$ cat config.mk
export PLATFORM = asap7
export DESIGN_NAME = dual_port_byte_memory
export DESIGN_NICKNAME = d
export VERILOG_FILES = /design/src/rtl/dual_port_byte_memory.sv
export SDC_FILE = /design/constraint.sdc
export NUM_CORES = 1
export LEC_CHECK = 0
export ABC_AREA = 1
export BUFFER_PORTS_ARGS = -buffer_cell BUFx4_ASAP7_75t_R
export CORE_ASPECT_RATIO = 2
export CORE_MARGIN = 2
export CORE_UTILIZATION = 40
export CORNER = TC
export DETAILED_ROUTE_END_ITERATION = 7
export GPL_TIMING_DRIVEN = 0
export HOLD_SLACK_MARGIN = 12.0
export MAX_ROUTING_LAYER = M5
export PLACE_DENSITY = 0.58
export SYNTH_ARGS = -nofsm -noshare
export SYNTH_HDL_FRONTEND = slang
export SYNTH_SLANG_ARGS = --single-unit
$ cat constraint.sdc
# times in ps, capacitances in fF
create_clock -name clk -period 510 [get_ports clk]
set_clock_uncertainty 20 [all_clocks]
set_input_delay 76.5 -clock clk [delete_from_list [all_inputs] [get_ports clk]]
set_output_delay 76.5 -clock clk [all_outputs]
set_load 2 [all_outputs]
$ cat src/rtl/dual_port_byte_memory.sv
`default_nettype none
// ============================================================================
// Module      : dual_port_byte_memory
// Description : 1W/1R byte-enabled RAM with registered read, optional output
//               register and a self-starting clear engine.
//               Optional feature macro: READ_BYPASS_EN (write-first collisions).
// Revision    : 1.0 - initial release
// ============================================================================
module dual_port_byte_memory #(
   parameter int AWIDTH  = 5,
   parameter int DWIDTH  = 32,
   parameter int OUT_REG = 0
) (
   input  logic                  clk,
   input  logic                  rst_n,
   input  logic                  clear,
   output logic                  busy,
   input  logic                  wr_en,
   input  logic [AWIDTH-1:0]     wr_addr,
   input  logic [DWIDTH-1:0]     wr_data,
   input  logic [DWIDTH/8-1:0]   wr_be,
   input  logic                  rd_en,
   input  logic [AWIDTH-1:0]     rd_addr,
   output logic [DWIDTH-1:0]     rd_data,
   output logic                  rd_valid
);

   localparam int DEPTH  = 2**AWIDTH;
   localparam int NBYTES = DWIDTH/8;

   typedef enum logic [0:0] {
      ST_IDLE  = 1'b0,
      ST_CLEAR = 1'b1
   } state_t;

   state_t              state_q;
   logic [AWIDTH-1:0]   ptr_q;
   logic                busy_q;
   logic [DWIDTH-1:0]   mem_q [DEPTH];
   logic [DWIDTH-1:0]   rd_word_d;
   logic                rd_go_d;
   logic                s1_valid_q;
   logic [DWIDTH-1:0]   s1_data_q;

   assign busy    = busy_q;
   assign rd_go_d = rd_en && (state_q == ST_IDLE);

   always_ff @(posedge clk or negedge rst_n) begin
      if (!rst_n) begin
         state_q <= ST_CLEAR;
         ptr_q   <= '0;
         busy_q  <= 1'b1;
      end else begin
         case (state_q)
            ST_IDLE: begin
               if (clear) begin
                  state_q <= ST_CLEAR;
                  ptr_q   <= '0;
                  busy_q  <= 1'b1;
               end
            end
            default: begin
               ptr_q <= ptr_q + 1'b1;
               if (ptr_q == {AWIDTH{1'b1}}) begin
                  state_q <= ST_IDLE;
                  busy_q  <= 1'b0;
               end
            end
         endcase
      end
   end

   // Array has no reset; the clear engine owns the write port while busy.
   always_ff @(posedge clk) begin
      if (state_q == ST_CLEAR) begin
         mem_q[ptr_q] <= '0;
      end else if (wr_en) begin
         for (int i = 0; i < NBYTES; i++) begin
            if (wr_be[i]) begin
               mem_q[wr_addr][8*i +: 8] <= wr_data[8*i +: 8];
            end
         end
      end
   end

`ifdef READ_BYPASS_EN
   always_comb begin
      rd_word_d = mem_q[rd_addr];
      if (wr_en && (wr_addr == rd_addr)) begin
         for (int i = 0; i < NBYTES; i++) begin
            if (wr_be[i]) begin
               rd_word_d[8*i +: 8] = wr_data[8*i +: 8];
            end
         end
      end
   end
`else
   assign rd_word_d = mem_q[rd_addr];
`endif

   always_ff @(posedge clk or negedge rst_n) begin
      if (!rst_n) begin
         s1_valid_q <= 1'b0;
         s1_data_q  <= '0;
      end else begin
         s1_valid_q <= rd_go_d;
         if (rd_go_d) begin
            s1_data_q <= rd_word_d;
         end
      end
   end

   generate
      if (OUT_REG != 0) begin : g_out_reg
         logic              s2_valid_q;
         logic [DWIDTH-1:0] s2_data_q;

         always_ff @(posedge clk or negedge rst_n) begin
            if (!rst_n) begin
               s2_valid_q <= 1'b0;
               s2_data_q  <= '0;
            end else begin
               s2_valid_q <= s1_valid_q;
               if (s1_valid_q) begin
                  s2_data_q <= s1_data_q;
               end
            end
         end

         assign rd_valid = s2_valid_q;
         assign rd_data  = s2_data_q;
      end else begin : g_no_out_reg
         assign rd_valid = s1_valid_q;
         assign rd_data  = s1_data_q;
      end
   endgenerate

endmodule
`default_nettype wire

==> results of run 1 <==
logic make-up after synthesis:
| family | after synthesis |
|---|---|
| AOI/OAI and AO/OA | 2175 |
| and+or+nand+nor | 2734 |
| other | 1 |
| buffers and inverters | 1905 |
| DFF | 1064 |
worst max-delay path: cells and delay by family, from the launching register on:
family / cells / cell delay [ps]
AO/OA/AOI/OAI: 2 / 56
buffers and inverters: 4 / 143
flip-flops: 1 / 66
AND/OR/NAND/NOR: 6 / 189
metal layers:
| metal | track usage [%] | wire, um |
|---|---|---|
| M6 | - | 0 |
| M4 | 2.61 | 3070 |
| M5 | 7.49 | 3130 |
| M3 | 39.0 | 22800 |
| M7 | - | 0 |
| M2 | 28.3 | 11700 |
power by group through the flow:
| stage | Clock (mW) | Sequential, mW | Combinational [mW] |
|---|---|---|---|
| after global routing | 2.24 | 4.39 | 5.58 |
| after CTS | 2.17 | 4.36 | 5.36 |
| final | 2.20 | 4.36 | 5.48 |
| after floorplan | 0 | 4.37 | 4.19 |
| after detailed placement | 0 | 4.46 | 5.17 |
| after global placement | 0 | 4.46 | 5.13 |
timing repair:
item / CTS / global route
setup buffers: 30 / 4
pin swaps: 14 / 2
endpoints found under the setup margin: 946 / 724
gates cloned: 0 / 0
hold endpoints to repair: 52 / 0
hold buffers: 13 / 0
state kept, by name, summed over array words and instances (netlist names):
register / flops
rd_data: 32
state_q: 1
ptr_q: 5
rd_valid: 1
busy: 1
mem_q: 1024
cells in the mapped netlist (all sizes together):
library cell  instances  area (um2)
OAI21              1250         146
NAND2              1239         108
INV                1122        49.1
NAND3              1064         171
DFFHQN             1024         299
BUF                 783        63.1
AO21                506        44.3
NOR2                238        23.2
OA21                183        18.7
AND2                154        13.5
OAI22                81        11.8
AOI21                70        8.16
AO221                55        8.02
DFFASRHQN            40        15.2
AND3                 35        3.06
AOI221               19        3.88
AOI211                7        1.22
OR3                   4       0.350
OA22                  3       0.437
AO32                  1       0.117
TIEHI                 1      0.0437
placed cells by master, fill, tap and decap left out, types with 164 or more instances in the layout:
master,count
NAND2x1,1239
NAND3x1,1036
INVx1,1118
OAI21x1,1250
AO21x1,506
DFFHQNx1,1024
OA21x2,183
BUFx2,541
BUFx3,164
NOR2x1,198
stage by stage:
step | area (um2) | std cells
CTS | 1050 | 8787
global placement | 1020 | 8645
detailed placement | 1020 | 8645
global route | 1050 | 8791
floorplan | 989 | 7918
finish | 1050 | 8791
cell type report:
cell class,count,share of cell area [%]
plain buffers,783,6.04
flip-flops and latches,1064,29.8
well taps,648,1.79
clock inverters,20,0.163
clock buffers,79,2.61
tie cells,40,0.166
repair buffers,126,1.21
inverters,1122,4.67
multi-input cells,4909,53.6
final timing paths:
kind,from,to,slack (ps),cells past startpoint
min in group asynchronous,rst_n,state_q$_DFF_PN1_,43,6
hold / removal,rd_addr[4],rd_data[13]$_DFFE_PN0P_,32,5
setup / recovery,state_q$_DFF_PN1_,mem_q[31][17]$_DFFE_PP_,2,12
setup reg to reg,state_q$_DFF_PN1_,mem_q[31][17]$_DFFE_PP_,2,12
hold reg to reg,mem_q[3][28]$_DFFE_PP_,mem_q[3][28]$_DFFE_PP_,42,3
max in group asynchronous,rst_n,rd_data[0]$_DFFE_PN0P_,351,6
==> qor.csv, run 1 <==
metric,value,unit
grt_util_all_layers,21.0,%
totalWireLength,40.7,mm
numPortBuffers,79,
fin_crit,508,ps
fmax,1970,MHz
gp_congestion,0.788,
synth_compound_area_share,24.5,%
synth_area,988,um2
grt_max_degree,38,
tightest_slew,215,ps
path_max_fanout,10,
hold_viol_final,0,
total_power,12.0,mW
pre_cts_ws,-61.7,ps
clkTransAtPathRegs,19,ps
criticalPathCategory,register to register,
yosys.area_share.adder,0,%
maxSlewViolCount,0,
cts_max_level,2,
maxCapViolCount,0,
grt-ovfl-total,0,
fillers,12500,
ant_nets,0,
wl_per_cell,4.63,um
cts.path.max_buffers,3,
start_kind,register,
via_per_inst,8.66,
start_util,40.3,%
seq_power_share,36.2,%
fin_hold_ws,32.5,ps
switchingPower,5.29,mW
num_rows,259,
synth_comb_area_leader,simple AND/OR/NAND/NOR gates,
pwr-share-comb,45.5,%
vias,76100,
first_iter_violations,1307,
status,"finished, final reports clean",
drive_gt1_share,17.4,%
dr.pass1.iters,8,
relSlewSlack,32.9,%
path_cells,NAND2x1 > AOI21x1 > INVx1 > NAND2x1 > BUFx3 > OAI21x1 > BUFx6f > NAND3x1 > NOR2x2 > BUFx3 > NAND3x1 > NAND2x1,
critical-path-slowest-cell,DFFASRHQNx1,
min_path_type,input pin to register,
cts_root_buf,BUFx16f,
netSwitchingFraction,43.9,%
synthSimpleGateAreaFrac,32.3,%
cp_data_arrival_time,578,ps
p_clk_share,18.3,%
fin_nets,8150,
rsz0062_at_grt,no,
setup_slack,1.78,ps
area_growth,6.78,%
drc,0,
report.final.setup_viol,0,
period_share,99.7,%
cts_tree,done,
grt_pass1_wl,52.8,mm
worst_ep_required_time,580,ps
max_stage_delay,66,ps
avgSynthCellArea,0.125,um2
die_width,39.1,um
core_region_area,2450,um2
synth_xor_area_share,0,%
synth-seq-cells,1064,
power.density,11400,nW/um2
pin_count,85,
die_y,74.3,um
dp_hpwl,31.7,mm
die_area,2910,um2
syn_inst,7879,
yosysUniqueCellTypes,28,
synth_warnings,1,
seq_area,314,um2
setup_tns,0,ps
clock_latency,106,ps
synth-seq-area-share,31.8,%
ir_worst_vdd,4930,uV
cp-end-kind,register,
p_int,6.74,mW
clock-sinks,1064,
antennaDiodeCount,0,
cts_buffers,53,
multi_input_area,565,um2
first_global_vias,64000,
power.leakage,895,nW
final_util,43.0,%
cpMostUsedCell,NAND2x1,
No activity file was read; power rests on OpenSTA's default activity.
==> inputs of run 2 (changes only) <==
--- a/config.mk
+++ b/config.mk
@@ -5,12 +5,12 @@
 export SDC_FILE = /design/constraint.sdc
 export NUM_CORES = 1
 export LEC_CHECK = 0
-export ABC_AREA = 1
 export BUFFER_PORTS_ARGS = -buffer_cell BUFx4_ASAP7_75t_R
 export CORE_ASPECT_RATIO = 2
 export CORE_MARGIN = 2
 export CORE_UTILIZATION = 40
 export CORNER = TC
+export CTS_CLUSTER_DIAMETER = 20
 export DETAILED_ROUTE_END_ITERATION = 7
 export GPL_TIMING_DRIVEN = 0
 export HOLD_SLACK_MARGIN = 12.0
==> run 2 against run 1 <==
Compared with the run above:
- combinational power fell by 25%
- core utilization up 0.30 points
- fmax up 7.8%
- flip-flop and latch count unchanged
- area after synthesis fell by 26%
- synthesized cell count down 28%
- sequential power up 17%
- worst setup slack improved by 37 ps
- critical path type unchanged
- largest cell class unchanged
- largest power group is now registers
==> qor.csv, run 2 <==
metric,value,unit
status,"finished, final reports clean",
grt_max_degree,39,
area_growth,7.52,%
synth-seq-cells,1064,
cts_root_buf,BUFx16f,
r2r_slack,39,ps
ys.flop_type,DFFHQNx1,
cts_tree,done,
first_iter_violations,1449,
yosysTopAreaCell,DFFHQNx1,
vias,56800,
core_region_area,1820,um2
dp.cells,6331,
cts.path.max_buffers,3,
report.final.setup_viol,0,
drc,0,
power.density,14400,nW/um2
post_dp_cell_area,758,um2
yosys-top-cells-area,"DFFHQNx1, NAND2x1, OA21x2, AO21x1, OA211x2",
avgSynthCellArea,0.130,um2
layoutNonFillerInstCount,6433,
gp_congestion,0.751,
fmax,2120,MHz
synth_most_common_cell,NAND2x1,
syn_inst,5654,
clkTransAtPathRegs,21,ps
die_area,2210,um2
worst_ep_required_time,569,ps
totalWireLength,28.8,mm
ir_worst_vdd,4680,uV
synth_warnings,1,
clock-sinks,1064,
wl_per_cell,4.47,um
cp_data_arrival_time,530,ps
top_register,mem_q,
maxSlewViolCount,0,
cts_setup_buffers,0,
first_global_vias,46500,
start_util,40.3,%
final_cell_mix,"NAND2x1, DFFHQNx1, OA21x2",
ant_nets,0,
min_path_type,input pin to register,
dr.pass1.iters,5,
numPortBuffers,80,
fin_nets,5885,
setup_tns,0,ps
num_rows,223,
grt_pass1_wl,37.5,mm
antennaDiodeCount,0,
die_y,64.5,um
synth_area,732,um2
largest_reg_flops,1024,
dp_hpwl,21.7,mm
rsz0062_at_grt,no,
grt_util_all_layers,19.3,%
via_per_inst,8.82,
final_util,43.3,%
drive_gt1_share,30.7,%
cts_hold_buffers,8,
die_width,34.3,um
pin_count,85,
hold_viol_final,0,
path_max_fanout,10,
maxCapViolCount,0,
cp-end-kind,register,
start_kind,register,
period_share,92.4,%
yosysUniqueCellTypes,33,
power.leakage,715,nW
fin_crit,471,ps
relSlewSlack,25.8,%
synth-seq-area-share,42.8,%
criticalPathCategory,register to register,
tightest_slew,237,ps
yosysTopAreaCellShare,40.8,%
synth_async_sr_flop_share,3.76,%
synthTopCellsByCount,"NAND2x1, DFFHQNx1, OA21x2",
layout_commonest_cell,NAND2x1,
clock_latency,98,ps
cts_resized,0,
cts_buffers,51,
cts_max_level,2,
grt-ovfl-total,0,
fin_area,787,um2
total_power,11.3,mW
## run 2: changes by cell type in the layout (fill, tap and decap cells not counted), moves of 129 or more
cell,previous run,this run
AND2x2,154,14
AND3x1,35,294
BUFx2,541,358
INVx1,1118,385
NAND3x1,1036,1
OA211x2,0,297
OA21x2,183,615
OAI21x1,1250,4
OR4x1,0,129
## run 2: final cells by class
class	instances	area, um2
Sequential cell	1064	314
Clock buffer	85	27.3
Buffer	508	47.1
Fill cell	9185	1030
Clock inverter	9	1.09
Inverter	385	16.8
Tap cell	558	16.3
Multi-Input combinational cell	3696	355
Timing Repair Buffer	88	8.75
Tie cell	40	1.75
## run 2: logic make-up (layout without fill, tap and decap cells)
| kind of cell | after synthesis | count (layout) | synth area share, % |
|---|---|---|---|
| AND/OR/NAND/NOR | 2125 | 2125 | 26.3 |
| XOR/XNOR | 3 | 3 | 0.0657 |
| AO/OA/AOI/OAI | 1568 | 1568 | 22.0 |
| flip-flops | 1064 | 1064 | 42.8 |
| other | 1 | 40 | 0.00597 |
| buffers and inverters | 893 | 1075 | 8.73 |
## run 2: through the flow
step,setup slack [ps],hold WS (ps)
finish,38.7,27.5
floorplan,145,29.8
CTS,43.0,12.2
global placement,16.8,34.6
global route,35.5,23.8
detailed placement,18.0,35.8
## run 2: worst max-delay path, stage by stage, from the launching register on
cell         delay, ps
DFFASRHQNx1         60
BUFx4f              35
AND2x4              28
BUFx4f              25
AND5x1              45
AO21x2              46
BUFx4f              48
BUFx2               55
AND3x1              38
AO21x1              17
## run 2: report_power, final
part	switching [mW]	internal [mW]	total, mW
Clock	0.908	1.19	2.10
Combinational	1.97	2.13	4.11
Sequential	0.812	4.30	5.11
## run 2: metal layers
metal	up-vias	share of wire (%)	wire length, um	global-route usage, %
M1	19300	-	-	-
M2	33100	31	9030	28.4
M3	3976	56	16100	36.0
M4	420	8.3	2390	2.47
M5	0	4.4	1250	4.14
M6	0	0	0	-
M7	-	0	0	-
## run 2: final timing paths
path                                              from                      end  depth (start not counted)
worst min-delay path                       wr_data[21]   mem_q[6][21]$_DFFE_PP_                          4
max in group asynchronous                        rst_n  rd_data[18]$_DFFE_PN0P_                          5
worst min register to register  mem_q[8][15]$_DFFE_PP_   mem_q[8][15]$_DFFE_PP_                          1
min in group asynchronous                        rst_n        state_q$_DFF_PN1_                          5
worst max-delay path                 state_q$_DFF_PN1_   mem_q[8][25]$_DFFE_PP_                          9
worst max register to register       state_q$_DFF_PN1_   mem_q[8][25]$_DFFE_PP_                          9
==> inputs of run 3 (changes only) <==
--- a/config.mk
+++ b/config.mk
@@ -12,7 +12,6 @@
 export CORNER = TC
 export CTS_CLUSTER_DIAMETER = 20
 export DETAILED_ROUTE_END_ITERATION = 7
-export GPL_TIMING_DRIVEN = 0
 export HOLD_SLACK_MARGIN = 12.0
 export MAX_ROUTING_LAYER = M5
 export PLACE_DENSITY = 0.58
==> run 3 against run 2 <==
Compared with the run above:
- routed wire length decreased by 38%
- clock-buffer cell count decreased by 3
- fmax increased by 9.1%
- hold slack improved by 4.7 ps
==> qor.csv, run 3 (synthesis results as in run 2) <==
metric,value,unit
status,"finished, final reports clean",
tightest_slew,260,ps
r2r_cells,7,
crit_start,state_q$_DFF_PN1_,
fillers,8782,
use_m2,20.1,%
first_iter_violations,1129,
cts_root_buf,BUFx16f,
fin_nets,5560,
drive_gt1_share,26.6,%
final_cell_mix,"NAND2x1, DFFHQNx1, OA21x2",
hold_viol_final,0,
fin_hold_ws,32.3,ps
relSlewSlack,18.8,%
start_kind,register,
cts_tree,done,
setup_tns,0,ps
m4_usage,1.18,%
rsz0062_at_grt,no,
gp_congestion,0.616,
layoutNonFillerInstCount,6103,
hp-start,wr_data[27],
cts_resized,0,
pin_count,85,
top_register,mem_q,
period_share,84.7,%
ir_worst_vdd,4610,uV
ant_nets,0,
num_rows,223,
die_y,64.5,um
cts_buffers,51,
totalWireLength,17.8,mm
fin_crit,432,ps
maxSlewViolCount,0,
area_growth,3.61,%
clkTransAtPathRegs,19,ps
grt_pass1_wl,25.8,mm
dp_hpwl,11.7,mm
hold_depth,3,
cts_max_level,2,
report.final.setup_viol,0,
cts.path.max_buffers,3,
path_max_fanout,29,
reg2reg_from,state_q$_DFF_PN1_,
grt_util_all_layers,12.0,%
maxCapViolCount,0,
cts_setup_buffers,0,
power.leakage,663,nW
start_util,40.3,%
worst_ep_required_time,566,ps
cp-end-kind,register,
numPortBuffers,84,
grt-ovfl-total,0,
antennaDiodeCount,0,
wl_per_cell,2.91,um
core_region_area,1820,um2
dp.cells,6007,
clock-sinks,1064,
criticalPathCategory,register to register,
grt_max_degree,118,
power.density,14200,nW/um2
die_area,2210,um2
min_path_type,input pin to register,
dr.pass1.iters,4,
fmax,2320,MHz
via_per_inst,7.90,
clock_latency,96,ps
largest_reg_flops,1024,
top_usage_layer,M3,
layout_commonest_cell,NAND2x1,
die_width,34.3,um
vias,48200,
drc,0,
grt_use_m3,21.6,%
cp_data_arrival_time,488,ps
first_global_vias,42500,
## run 3: changes by cell type in the layout (fill, tap and decap cells not counted), sizes merged
cell and delta:
CKINVDC +1, INV -3, BUF -328
## run 3: worst max-delay path, cell delays in order, from the launching register on
cell         delay (ps)
DFFASRHQNx1          75
AND2x4               49
AO21x2               52
AND2x2               67
OR3x1                46
BUFx3                34
NAND2x1              20
OA21x2               23
## run 3: worst paths after layout
| path | to | slack [ps] |
|---|---|---|
| worst max register to register | mem_q[31][5]$_DFFE_PP_ | 78 |
| worst max-delay path | mem_q[31][5]$_DFFE_PP_ | 78 |
| worst min register to register | mem_q[8][15]$_DFFE_PP_ | 36 |
| worst min-delay path | mem_q[1][27]$_DFFE_PP_ | 32 |
| max in group asynchronous | rd_data[19]$_DFFE_PN0P_ | 333 |
| min in group asynchronous | state_q$_DFF_PN1_ | 33 |
## run 3: routing by layer
metal | vias to the layer above | part of all wire, % | wire length, um
M7 | - | 0 | 0
M5 | 0 | 1.8 | 313
M2 | 27600 | 38 | 6730
M4 | 131 | 5.7 | 1000
M1 | 18600 | - | -
M6 | 0 | 0 | 0
M3 | 1887 | 55 | 9720
## run 3: report_power, final
part           leakage, nW  switching, mW  internal (mW)
registers              238          0.785           4.30
logic                  383           1.68           2.00
clock network         42.1          0.864           1.13
## run 3: final cells by class
| class | instances | area, um2 | area share (%) |
|---|---|---|---|
| clock inverter | 7 | 1.15 | 0.152 |
| multi-input combinational | 3696 | 355 | 46.7 |
| inverter | 385 | 16.9 | 2.23 |
| clock buffer | 82 | 26.0 | 3.42 |
| tap | 558 | 16.3 | 2.14 |
| sequential | 1064 | 314 | 41.4 |
| tie | 40 | 1.75 | 0.231 |
| timing repair buffer | 271 | 28.3 | 3.74 |
## run 3: repair_timing
item,CTS,global route
endpoints found under the hold margin,47,0
hold buffers,7,0
endpoints found under the setup margin,0,0
## run 3: per-stage QoR
step	power (mW)	setup slack, ps	instance area (um2)	util, %
3_5_place_dp	8.84	25.4	731	40.2
4_1_cts	10.8	87.1	759	41.7
6_report	10.8	78.1	759	41.7
2_1_floorplan	8.46	145	734	-
3_3_place_gp	8.82	25.9	731	40.2
5_1_grt	11.1	68.4	759	41.7
